===== src/rtl/imem_boot_loader_pkg.sv =====
// Shared types and constants for the instruction-memory boot loader.
package imem_boot_loader_pkg;

  typedef enum logic [2:0] {
    LEN_HI,
    LEN_LO,
    DATA,
    CSUM,
    DONE,
    ERROR
  } state_t;

  localparam int unsigned DEFAULT_MAX_WORDS = 256;
  localparam int unsigned BYTES_PER_WORD    = 4;

endpackage


===== src/rtl/imem_boot_loader_assembler.sv =====
// Big-endian byte-to-word assembler with running XOR checksum of payload bytes.
module boot_word_assembler
  import imem_boot_loader_pkg::*;
(
  input  logic        clock,
  input  logic        reset,
  input  logic        clear,
  input  logic        load,
  input  logic [7:0]  data,
  output logic [31:0] word,
  output logic [7:0]  checksum,
  output logic        word_complete
);

  localparam logic [1:0] LAST_BYTE = 2'(BYTES_PER_WORD - 1);

  logic [23:0] shift;
  logic [1:0]  byte_count;

  // The completed word includes the byte being accepted this cycle.
  assign word          = {shift, data};
  assign word_complete = load && (byte_count == LAST_BYTE);

  always_ff @(posedge clock or posedge reset) begin
    if (reset) begin
      shift      <= '0;
      byte_count <= '0;
      checksum   <= '0;
    end else if (clear) begin
      shift      <= '0;
      byte_count <= '0;
      checksum   <= '0;
    end else if (load) begin
      shift      <= {shift[15:0], data};
      byte_count <= byte_count + 2'd1;
      checksum   <= checksum ^ data;
    end
  end

endmodule


===== src/rtl/imem_boot_loader.sv =====
// Streams a length-prefixed, XOR-checksummed image into instruction memory and
// holds the core in reset until the image is verified.
module imem_boot_loader
  import imem_boot_loader_pkg::*;
#(
  parameter int unsigned MAX_WORDS = DEFAULT_MAX_WORDS,
  parameter int unsigned ADDR_W    = 32
) (
  input  logic              clock,
  input  logic              reset,
  input  logic              in_valid,
  input  logic [7:0]        in_data,
  output logic              in_ready,
  input  logic              restart,
  output logic              imem_we,
  output logic [ADDR_W-1:0] imem_addr,
  output logic [31:0]       imem_wdata,
  output logic              core_reset,
  output logic              done,
  output logic              error,
  output logic [15:0]       words_loaded
);

  localparam logic [16:0] MAX_N = 17'(MAX_WORDS);

  state_t      state, next_state;
  logic        take, asm_load, asm_clear, clear_words, word_complete, last_word;
  logic [31:0] word;
  logic [7:0]  checksum, len_hi;
  logic [15:0] len, len_in;

  assign take      = in_valid && in_ready;
  assign len_in    = {len_hi, in_data};
  assign in_ready  = state inside {LEN_HI, LEN_LO, DATA, CSUM};
  assign done      = (state == DONE);
  assign error     = (state == ERROR);
  // Completions are >=4 cycles apart, so words_loaded is already current here.
  assign last_word = (words_loaded + 16'd1) == len;

  boot_word_assembler u_asm (
    .clock         (clock),
    .reset         (reset),
    .clear         (asm_clear),
    .load          (asm_load),
    .data          (in_data),
    .word          (word),
    .checksum      (checksum),
    .word_complete (word_complete)
  );

  always_ff @(posedge clock or posedge reset) begin
    if (reset) state <= LEN_HI;
    else       state <= next_state;
  end

  always_comb begin
    next_state  = state;
    asm_load    = 1'b0;
    asm_clear   = 1'b0;
    clear_words = 1'b0;
    unique case (state)
      LEN_HI: if (take) next_state = LEN_LO;
      LEN_LO: if (take) begin
        asm_clear = 1'b1;
        if ({1'b0, len_in} > MAX_N) next_state = ERROR;
        else if (len_in == '0)      next_state = CSUM;
        else                        next_state = DATA;
      end
      DATA: if (take) begin
        asm_load = 1'b1;
        if (word_complete && last_word) next_state = CSUM;
      end
      CSUM: if (take) next_state = (in_data == checksum) ? DONE : ERROR;
      DONE, ERROR: if (restart) begin
        next_state  = LEN_HI;
        asm_clear   = 1'b1;
        clear_words = 1'b1;
      end
      default: next_state = LEN_HI;
    endcase
  end

  always_ff @(posedge clock or posedge reset) begin
    if (reset) begin
      len_hi       <= '0;
      len          <= '0;
      imem_we      <= 1'b0;
      imem_addr    <= '0;
      imem_wdata   <= '0;
      words_loaded <= '0;
      core_reset   <= 1'b1;
    end else begin
      if (state == LEN_HI && take) len_hi <= in_data;
      if (state == LEN_LO && take) len    <= len_in;
      imem_we <= word_complete;
      if (word_complete) begin
        imem_wdata <= word;
        imem_addr  <= ADDR_W'(words_loaded) * ADDR_W'(BYTES_PER_WORD);
      end
      if (clear_words)  words_loaded <= '0;
      else if (imem_we) words_loaded <= words_loaded + 16'd1;
      core_reset <= (state != DONE);
    end
  end

endmodule


===== config.mk =====
export PLATFORM = asap7
export DESIGN_NAME = imem_boot_loader
export DESIGN_NICKNAME = d
export VERILOG_FILES = /design/src/rtl/imem_boot_loader_pkg.sv /design/src/rtl/imem_boot_loader_assembler.sv /design/src/rtl/imem_boot_loader.sv
export SDC_FILE = /design/constraint.sdc
export NUM_CORES = 1
export LEC_CHECK = 0
export BUFFER_PORTS_ARGS = -buffer_cell BUFx2_ASAP7_75t_R
export CAP_MARGIN = 20
export CORE_MARGIN = 0.5
export CORE_UTILIZATION = 31
export CORNER = WC
export DETAILED_ROUTE_END_ITERATION = 10
export HOLD_SLACK_MARGIN = 8.0
export SLEW_MARGIN = 0
export SYNTH_ARGS = -nofsm -noshare
export SYNTH_HDL_FRONTEND = slang
export SYNTH_SLANG_ARGS = --single-unit

===== constraint.sdc =====
# times in ps, capacitances in fF
create_clock -name clock -period 910 [get_ports clock]
set_clock_uncertainty 10 [all_clocks]
set_input_delay 45.5 -clock clock [delete_from_list [all_inputs] [get_ports clock]]
set_output_delay 45.5 -clock clock [all_outputs]
set_load 2 [all_outputs]

==> results of run 1 <==
==> per-stage QoR <==
step,utilization (%),hold WS (ps),cells
floorplan,-,73.75,779
global placement,35.22,77.95,926
detailed placement,35.22,77.76,926
CTS,37.61,8.559,988
global route,37.63,19.20,989
finish,37.63,5.684,989
==> final timing paths <==
| path | from | endpoint | slack, ps | depth (start not counted) |
|---|---|---|---|---|
| max in group asynchronous | reset | u_asm.shift[10]$_DFFE_PP0P_ | 660 | 5 |
| min | reset | len[3]$_DFFE_PP0P_ | 6 | 4 |
| max | words_loaded[0]$_DFFE_PP0P_ | state[0]$_DFFE_PP0P_ | 271 | 6 |
| min reg2reg | u_asm.shift[19]$_DFFE_PP0P_ | u_asm.shift[19]$_DFFE_PP0P_ | 78 | 1 |
| max reg2reg | words_loaded[0]$_DFFE_PP0P_ | state[0]$_DFFE_PP0P_ | 271 | 6 |
| min in group clock | in_valid | state[1]$_DFFE_PP0P_ | 24 | 5 |
==> sequential cells by signal, summed over array words and instances (netlist names) <==
signal	count
imem_we	1
imem_addr	16
words_loaded	16
len_hi	8
imem_wdata	32
u_asm.byte_count	2
u_asm.checksum	8
u_asm.shift	24
len	16
core_reset	1
state	3
==> power breakdown <==
part / leakage, nW / internal [mW] / switching [mW]
Combinational: 682 / 0.0470 / 0.0505
Sequential: 285 / 0.117 / 0.0132
Clock: 98.2 / 0.0764 / 0.0564
==> worst max-delay path: cells and delay by family, from the launching register on <==
| family | cells | cell delay (ps) |
|---|---|---|
| AND/OR/NAND/NOR | 4 | 362 |
| flip-flops | 1 | 140 |
| XOR/XNOR | 1 | 46 |
| AO/OA/AOI/OAI | 1 | 44 |
==> kinds of logic after synthesis <==
family          Yosys count  synth area share, %
compound gates          150                17.53
xor+xnor                 29                4.900
buf+inv                 155                9.708
flops                   127                50.56
other cells               2              0.09187
simple gates            175                17.21
==> placed cells by master (no fill, tap or decap), types with 18 or more instances in the layout <==
master / instances
TIEHIx1: 127
BUFx2: 116
OAI21x1: 18
XNOR2x2: 18
OA21x2: 69
INVx1: 85
AND3x1: 20
OR3x1: 19
NAND2x1: 67
DFFASRHQNx1: 127
AO21x1: 24
BUFx10: 18
==> cell type report <==
type                            count  share of cell area [%]
Inverter                           88                   3.471
Multi-Input combinational cell    354                   33.29
Timing Repair Buffer              117                   7.572
Tap cell                          128                   3.291
Clock inverter                     11                  0.8613
Sequential cell                   127                   42.45
Tie cell                          143                   5.515
Clock buffer                       21                   3.548
==> per-layer routing <==
metal / track usage [%] / up-vias
M2: 17.88 / 3607
M1: - / 2331
M7: 0 / -
M6: 0 / 0
M5: 2.149 / 0
M3: 12.62 / 327
M4: 1.879 / 81
==> metrics.txt, run 1 <==
clk sinks 127; Post-CTS Setup Repair Bufs 0; share of flip-flops with an asynchronous set or reset 100.0%; Std-Cell Rows 64; share of cells above drive strength 1 33.68%; Antenna Violating Nets Remaining 0; RSZ-0062 raised after global routing false; synthesized flop and latch total 127; cts repair resizes 0; crit-path most repeated cell AND5x1; post-synthesis cell type count 39; Setup CP Type flip-flop to flip-flop; startpoint types flip-flop; H-tree lvl count 4; CP Data Arrival Time 721 ps; Synth top area share 50.56%; Post-synth top cells DFFASRHQNx1 (127), INVx1 (87), OA21x2 (69); largest net degree at the start of global routing 70; mean routed wirelength per cell 1.928 um; diode count 0; predominant post-synthesis flop cell DFFASRHQNx1; CTS tree done; root buf cell BUFx4; via count 6346; gp weighted congestion 0.5423; clk buf depth 2; vias per inst 6.417; grt total ovfl 0; register area 48.14 um2; CP required 991 ps; global-route wire length before repair 3021 um; routed wl M4 149 um; fin crit share 70.24%; Leakage 1065 nW; clock-pin slew on the worst setup and hold paths 22 ps; Avg Cell Area, Syn 0.1493 um2; Post-DP HPWL 1254 um; main area contributors after synthesis DFFASRHQNx1 (51%), OA21x2 (7.4%), NAND2x1 (6.2%); CP peak stage delay 158 ps; drt pass-1 iters 4; drt drc 0; Ports 97; multi-input logic area 37.76 um2; core footprint 301.4 um2; VDD IR-drop max 1607 uV; cell area after synthesis 95.22 um2; minimum clock period 639.2 ps; CP Cell Sequence OR5x1 > OR2x4 > XNOR2x2 > AND5x1 > AND5x1 > AO221x2; Worst-Skew Late Latency 126 ps; YS warnings 1; crit-path max FO 17; Total Power 0.3620 mW; # nets final 860; Slew headroom 23.27%; cell taking the most area after synthesis DFFASRHQNx1; Iter 0 DRT Violations 159; CTS Buf Count 17; Max Cap Viol 0; Final Cell Area 113.4 um2; max frequency 1565 MHz; Hold-fix buffers, CTS 30; Synth Instances 638; Tot GR Track Use 6.993%; die height 18.53 um; uppermost layer routed M5; Hold Path Class input port to async pin; final WL 1907 um; Area growth syn-to-layout 19.11%; M2 Routed Length 820 um; vias in the first global route 5679; Slew Viols, Final 0; M3 Wirelength 880 um; Starting Density 31.59%; status complete, no violations; Die X 18.53 um; count leader, synth DFFASRHQNx1; Slew @ Worst Pin 245.5 ps; Final setup viols 0; Max stage delay cell, worst path OR5x1; die area 343.2 um2; # port buffers 80; Area after DPL 106.2 um2; Final Hold Viols 0; CP Capture Type flip-flop; P per Cell Area 3191 nW/um2; fill count 1502; dpl ws 279.4 ps; setup ws final 270.8 ps; post-synthesis sequential area ratio 50.56%; TNS Setup 0 ps
(Power assumes the default switching activity.)
==> run 2: changes to the inputs <==
clock period = 620 ps   (was 910 ps; I/O delays follow)
==> run 2 against run 1 <==
Critical path depth grew 1. Global-route usage about the same. Combinational power is 51% higher. Die area unchanged. Sequential power increased by 46%. Routed wire length rose by 0.94%. Clock-buffer cell count is 2 higher. Core utilization rose by 0.50 points. Design area grew 1.3%. Largest power group unchanged. Critical endpoint unchanged. Flip-flop and latch count is the same. Sequential share of layout area decreased by 0.55 points.
==> metrics.txt, run 2 (synthesis results as in run 1) <==
status complete, no violations; Util after Layout 38.13% (+0.50 points); max frequency 1834 MHz (+17%); Hold WS 10.95 ps (+5.262 ps); Biggest register imem_wdata; Tot GR Track Use 6.973% (-0.020 points); CTS Buf Count 17 (unchanged); fill count 1538 (+2.4%); multi-input logic area 37.76 um2 (unchanged); # nets final 877 (+2.0%); Setup CP Type flip-flop to flip-flop; Leakage 1099 nW (+3.1%); die height 18.53 um (unchanged); core footprint 301.4 um2 (unchanged); Slew headroom 25.84% (+2.6 points); clk sinks 127 (unchanged); via count 6344 (-0.032%); Antenna Violating Nets Remaining 0 (unchanged); M3 Wirelength 920 um (+4.5%); vias per inst 6.312 (-1.6%); CP Data Arrival Time 626 ps (-95 ps); largest net degree at the start of global routing 64 (-8.6%); # port buffers 80 (unchanged); Slew @ Worst Pin 237.3 ps (-8.224 ps); Std-Cell Rows 64 (unchanged); register area 48.14 um2 (unchanged); Iter 0 DRT Violations 162 (+1.9%); root buf cell BUFx4; drt drc 0 (unchanged); Final setup viols 0 (unchanged); clock-pin slew on the worst setup and hold paths 22 ps (about the same); number of flip-flops in the largest register 32 (unchanged); TNS Setup 0 ps (unchanged); routed wl M4 125 um (-16%); vias in the first global route 5722 (+0.76%); RSZ-0062 raised after global routing false; gp weighted congestion 0.5451 (+0.52%); Worst-Skew Late Latency 124 ps (-2 ps); Hold Path Class input port to flip-flop; drt pass-1 iters 6 (+2); CP Capture Type flip-flop; fin crit share 87.93% (+18 points); clk buf depth 2 (unchanged); Ports 97 (unchanged); Final Hold Viols 0 (unchanged); diode count 0 (unchanged); share of cells above drive strength 1 34.89% (+1.2 points); CP required 700 ps (-291 ps); Slew Viols, Final 0 (unchanged); Starting Density 31.59% (unchanged); Post-DP HPWL 1301 um (+3.8%); CTS tree done; VDD IR-drop max 1800 uV (+12%); P per Cell Area 4635 nW/um2 (+45%); final WL 1925 um (+0.94%); crit-path max FO 8 (-9); commonest non-fill, non-tap cell in the layout BUFx2; startpoint types flip-flop; Total Power 0.5327 mW (+47%); mean routed wirelength per cell 1.915 um (-0.66%); global-route wire length before repair 2984 um (-1.2%); Area growth syn-to-layout 20.69%; grt total ovfl 0 (unchanged); die area 343.2 um2 (unchanged); H-tree lvl count 4 (unchanged); Largest regs imem_wdata x32, u_asm.shift x24; minimum clock period 545.2 ps (-93.99 ps); most frequent cells in the layout BUFx2 (130), DFFASRHQNx1 (127), TIEHIx1 (127), INVx1 (85), OA21x2 (69); Max Cap Viol 0 (unchanged); Die X 18.53 um (unchanged); M2 Routed Length 818 um (-0.24%)
run 2: stage by stage:
step	std cells	cell area (um2)	setup WS, ps
floorplan	779	101.4	86.75
global placement	941	107.4	84.32
detailed placement	941	107.4	78.05
CTS	1004	114.8	72.88
global route	1005	114.9	62.11
finish	1005	114.9	74.81
run 2: area by class of cell:
| type | instances | share of cell area [%] |
|---|---|---|
| clock inverter | 8 | 0.5709 |
| timing repair buffer | 134 | 8.767 |
| tie | 143 | 5.443 |
| clock buffer | 23 | 3.781 |
| sequential | 127 | 41.89 |
| inverter | 88 | 3.438 |
| tap | 128 | 3.248 |
| multi-input combinational | 354 | 32.86 |
run 2: timing repair:
item                                   4_1_cts  5_1_grt
endpoints found under the hold margin      110        3
setup buffers                                0        0
hold buffers                                32        1
run 2: worst max-delay path, stage by stage, from the launching register on:
cell and delay, ps:
DFFASRHQNx1 93, OR5x1 118, BUFx2 61, OA211x2 51, OR3x1 48, AOI211x1 21
AND5x1 64, AO221x2 44
run 2: worst paths after layout:
| check | from | to | slack [ps] | cells past startpoint |
|---|---|---|---|---|
| setup / recovery | words_loaded[4]$_DFFE_PP0P_ | state[0]$_DFFE_PP0P_ | 75 | 7 |
| hold / removal | in_data[4] | u_asm.shift[4]$_DFFE_PP0P_ | 11 | 4 |
| min in group asynchronous | reset | core_reset$_DFF_PP1_ | 30 | 7 |
| hold reg to reg | u_asm.shift[18]$_DFFE_PP0P_ | u_asm.shift[18]$_DFFE_PP0P_ | 77 | 1 |
| setup reg to reg | words_loaded[4]$_DFFE_PP0P_ | state[0]$_DFFE_PP0P_ | 75 | 7 |
| max in group asynchronous | reset | imem_wdata[7]$_DFFE_PP0P_ | 434 | 8 |
run 2: metal layers:
| metal | global-route usage (%) | share of wire [%] |
|---|---|---|
| M7 | 0 | 0 |
| M6 | 0 | 0 |
| M5 | 2.280 | 3.2 |
| M4 | 1.661 | 6.5 |
| M3 | 13.14 | 48 |
| M2 | 17.21 | 42 |
run 2: where the power goes:
group	switching (mW)	leakage, nW	internal (mW)
clock	0.0769	98.2	0.117
sequential	0.0182	285	0.172
combinational	0.0761	715	0.0712
==> run 3: changes to the inputs <==
clock period = 520 ps   (was 620 ps; I/O delays follow)
==> run 3 against run 2 <==
Sequential share of layout area down 0.69 points. Global-route usage rose by 0.15 points. Routed wire length grew 1.4%. Cell count grew 1.8%. Flip-flop and latch count stayed put. First-iteration DRC count is 33% lower. Maximum frequency rose by 6.4%. Critical path depth unchanged. Clock power increased by 26%. Largest power group unchanged.
==> metrics.txt, run 3 (synthesis results as in run 1) <==
TNS Setup 0 ps (unchanged); Int Pwr 0.4407 mW (+22%); clock-pin slew on the worst setup and hold paths 22 ps (about the same); Starting Density 31.59% (unchanged); net switching power 0.2103 mW (+23%); Final setup viols 0 (unchanged); setup ws final 7.483 ps (-67.33 ps); # port buffers 80 (unchanged); startpoint types flip-flop; Antenna Violating Nets Remaining 0 (unchanged); Setup CP Type flip-flop to flip-flop; Area growth syn-to-layout 22.71%; P per Cell Area 5581 nW/um2 (+20%); max frequency 1951 MHz (+6.4%); Total Power 0.6521 mW (+22%); CP peak stage delay 98 ps (-20 ps); H-tree lvl count 4 (unchanged); vias per inst 6.401 (+1.4%); grt total ovfl 0 (unchanged); largest net degree at the start of global routing 65 (+1.6%); routed wl M4 136 um (+8.8%); fin crit share 98.56% (+11 points); CP Capture Type flip-flop; clk sinks 127 (unchanged); Slew headroom 37.02% (+11 points); status complete, no violations; CP Data Arrival Time 593 ps (-32 ps); share of cells above drive strength 1 36.20% (+1.3 points); Max Cap Viol 0 (unchanged); Gate power share 27.6% (-0.2 points); Final Hold Viols 0 (unchanged); dpl ws 2.733 ps (-75.32 ps); clock power share 37.6% (+1.2 points); crit-path max FO 8 (unchanged); root buf cell BUFx4; commonest non-fill, non-tap cell in the layout BUFx2; M2 Routed Length 815 um (-0.37%); Die X 18.53 um (unchanged); Post-DP HPWL 1329 um (+2.1%); Biggest register imem_wdata; minimum clock period 512.5 ps (-32.67 ps); drt drc 0 (unchanged); R2R depth 7 (unchanged); die area 343.2 um2 (unchanged); Slew Viols, Final 0 (unchanged); Iter 0 DRT Violations 108 (-33%); diode count 0 (unchanged); CP Cell Sequence OR5x1 > BUFx3 > OR4x2 > XNOR2x1 > AND2x2 > AND5x1 > AO221x2; final WL 1951 um (+1.4%); Worst-Skew Late Latency 124 ps (about the same); CP required 601 ps (-100 ps); Largest regs imem_wdata x32, u_asm.shift x24; clk buf depth 2 (unchanged); most frequent cells in the layout BUFx2 (139), DFFASRHQNx1 (127), TIEHIx1 (127), INVx1 (85), OA21x2 (69); VDD IR-drop max 2218 uV (+23%); # nets final 894 (+1.9%); Std-Cell Rows 64 (unchanged); CTS tree done; Hold WS 12.20 ps (+1.249 ps); Tot GR Track Use 7.124% (+0.15 points); RSZ-0062 raised after global routing false; Hold Path Class input port to flip-flop; M3 Wirelength 936 um (+1.7%); drt pass-1 iters 4 (-2); core footprint 301.4 um2 (unchanged); gp weighted congestion 0.5483 (+0.59%); Slew @ Worst Pin 201.5 ps (-35.77 ps); Ports 97 (unchanged); vias in the first global route 5777 (+0.96%); mean routed wirelength per cell 1.907 um (-0.43%); Reg power frac 34.9% (-0.9 points); number of flip-flops in the largest register 32 (unchanged); die height 18.53 um (unchanged); global-route wire length before repair 3066 um (+2.7%); CTS Buf Count 17 (unchanged); via count 6548 (+3.2%); hold path cells 4 (unchanged); Max stage delay cell, worst path OR5x1; Leakage 1148 nW (+4.5%); Net Sw Frac 32.25% (+0.12 points)
## run 3: changes by cell type in the layout (fill, tap and decap cells not counted), sizes merged
cell,before,now
BUF,157,174
INV,96,97
## run 3: through the flow
step	util, %	instances	area [um2]
global placement	36.00	952	108.5
finish	38.77	1023	116.8
global route	38.77	1023	116.8
floorplan	-	779	101.5
detailed placement	36.00	952	108.5
CTS	38.69	1020	116.6
## run 3: power by group through the flow
stage	clock network, mW	logic, mW	registers [mW]
global placement	0	0.171	0.231
floorplan	0	0.151	0.228
global route	0.256	0.190	0.230
CTS	0.249	0.180	0.228
finish	0.245	0.180	0.227
detailed placement	0	0.172	0.231
## run 3: final cells by class
cell class / count / area (um2)
tie cells: 143 / 6.255
multi-input cells: 354 / 37.82
inverters: 88 / 3.951
well taps: 128 / 3.732
clock inverters: 9 / 0.8456
repair buffers: 151 / 11.56
flip-flops and latches: 127 / 48.14
fillers: 1496 / 184.6
clock buffers: 23 / 4.534
## run 3: timing repair
action                                  CTS  global route
endpoints found under the setup margin    1             1
setup buffers                             0             0
endpoints found under the hold margin   110             4
hold buffers                             36             3
pin swaps                                 0             1
## run 3: metal layers
metal	part of all wire (%)	vias to the layer above	track usage (%)
M7	0	-	0
M6	0	0	0
M4	7.0	89	1.696
M1	-	2399	-
M2	42	3738	17.55
M5	3.2	0	2.185
M3	48	322	13.56
## run 3: final timing paths
check	slack, ps	endpoint	startpoint
worst min register to register	77	u_asm.shift[18]$_DFFE_PP0P_	u_asm.shift[18]$_DFFE_PP0P_
max in group asynchronous	337	words_loaded[13]$_DFFE_PP0P_	reset
worst max register to register	7	state[0]$_DFFE_PP0P_	words_loaded[3]$_DFFE_PP0P_
worst min-delay path	12	u_asm.shift[1]$_DFFE_PP0P_	in_data[1]
min in group asynchronous	28	core_reset$_DFF_PP1_	reset
worst max-delay path	7	state[0]$_DFFE_PP0P_	words_loaded[3]$_DFFE_PP0P_
## run 3: worst max-delay path: cells and delay by family, from the launching register on
kind                   cells  cell delay [ps]
AO/OA/AOI/OAI              1               42
buffers and inverters      1               51
XOR/XNOR                   1               23
flip-flops                 1               91
AND/OR/NAND/NOR            4              261
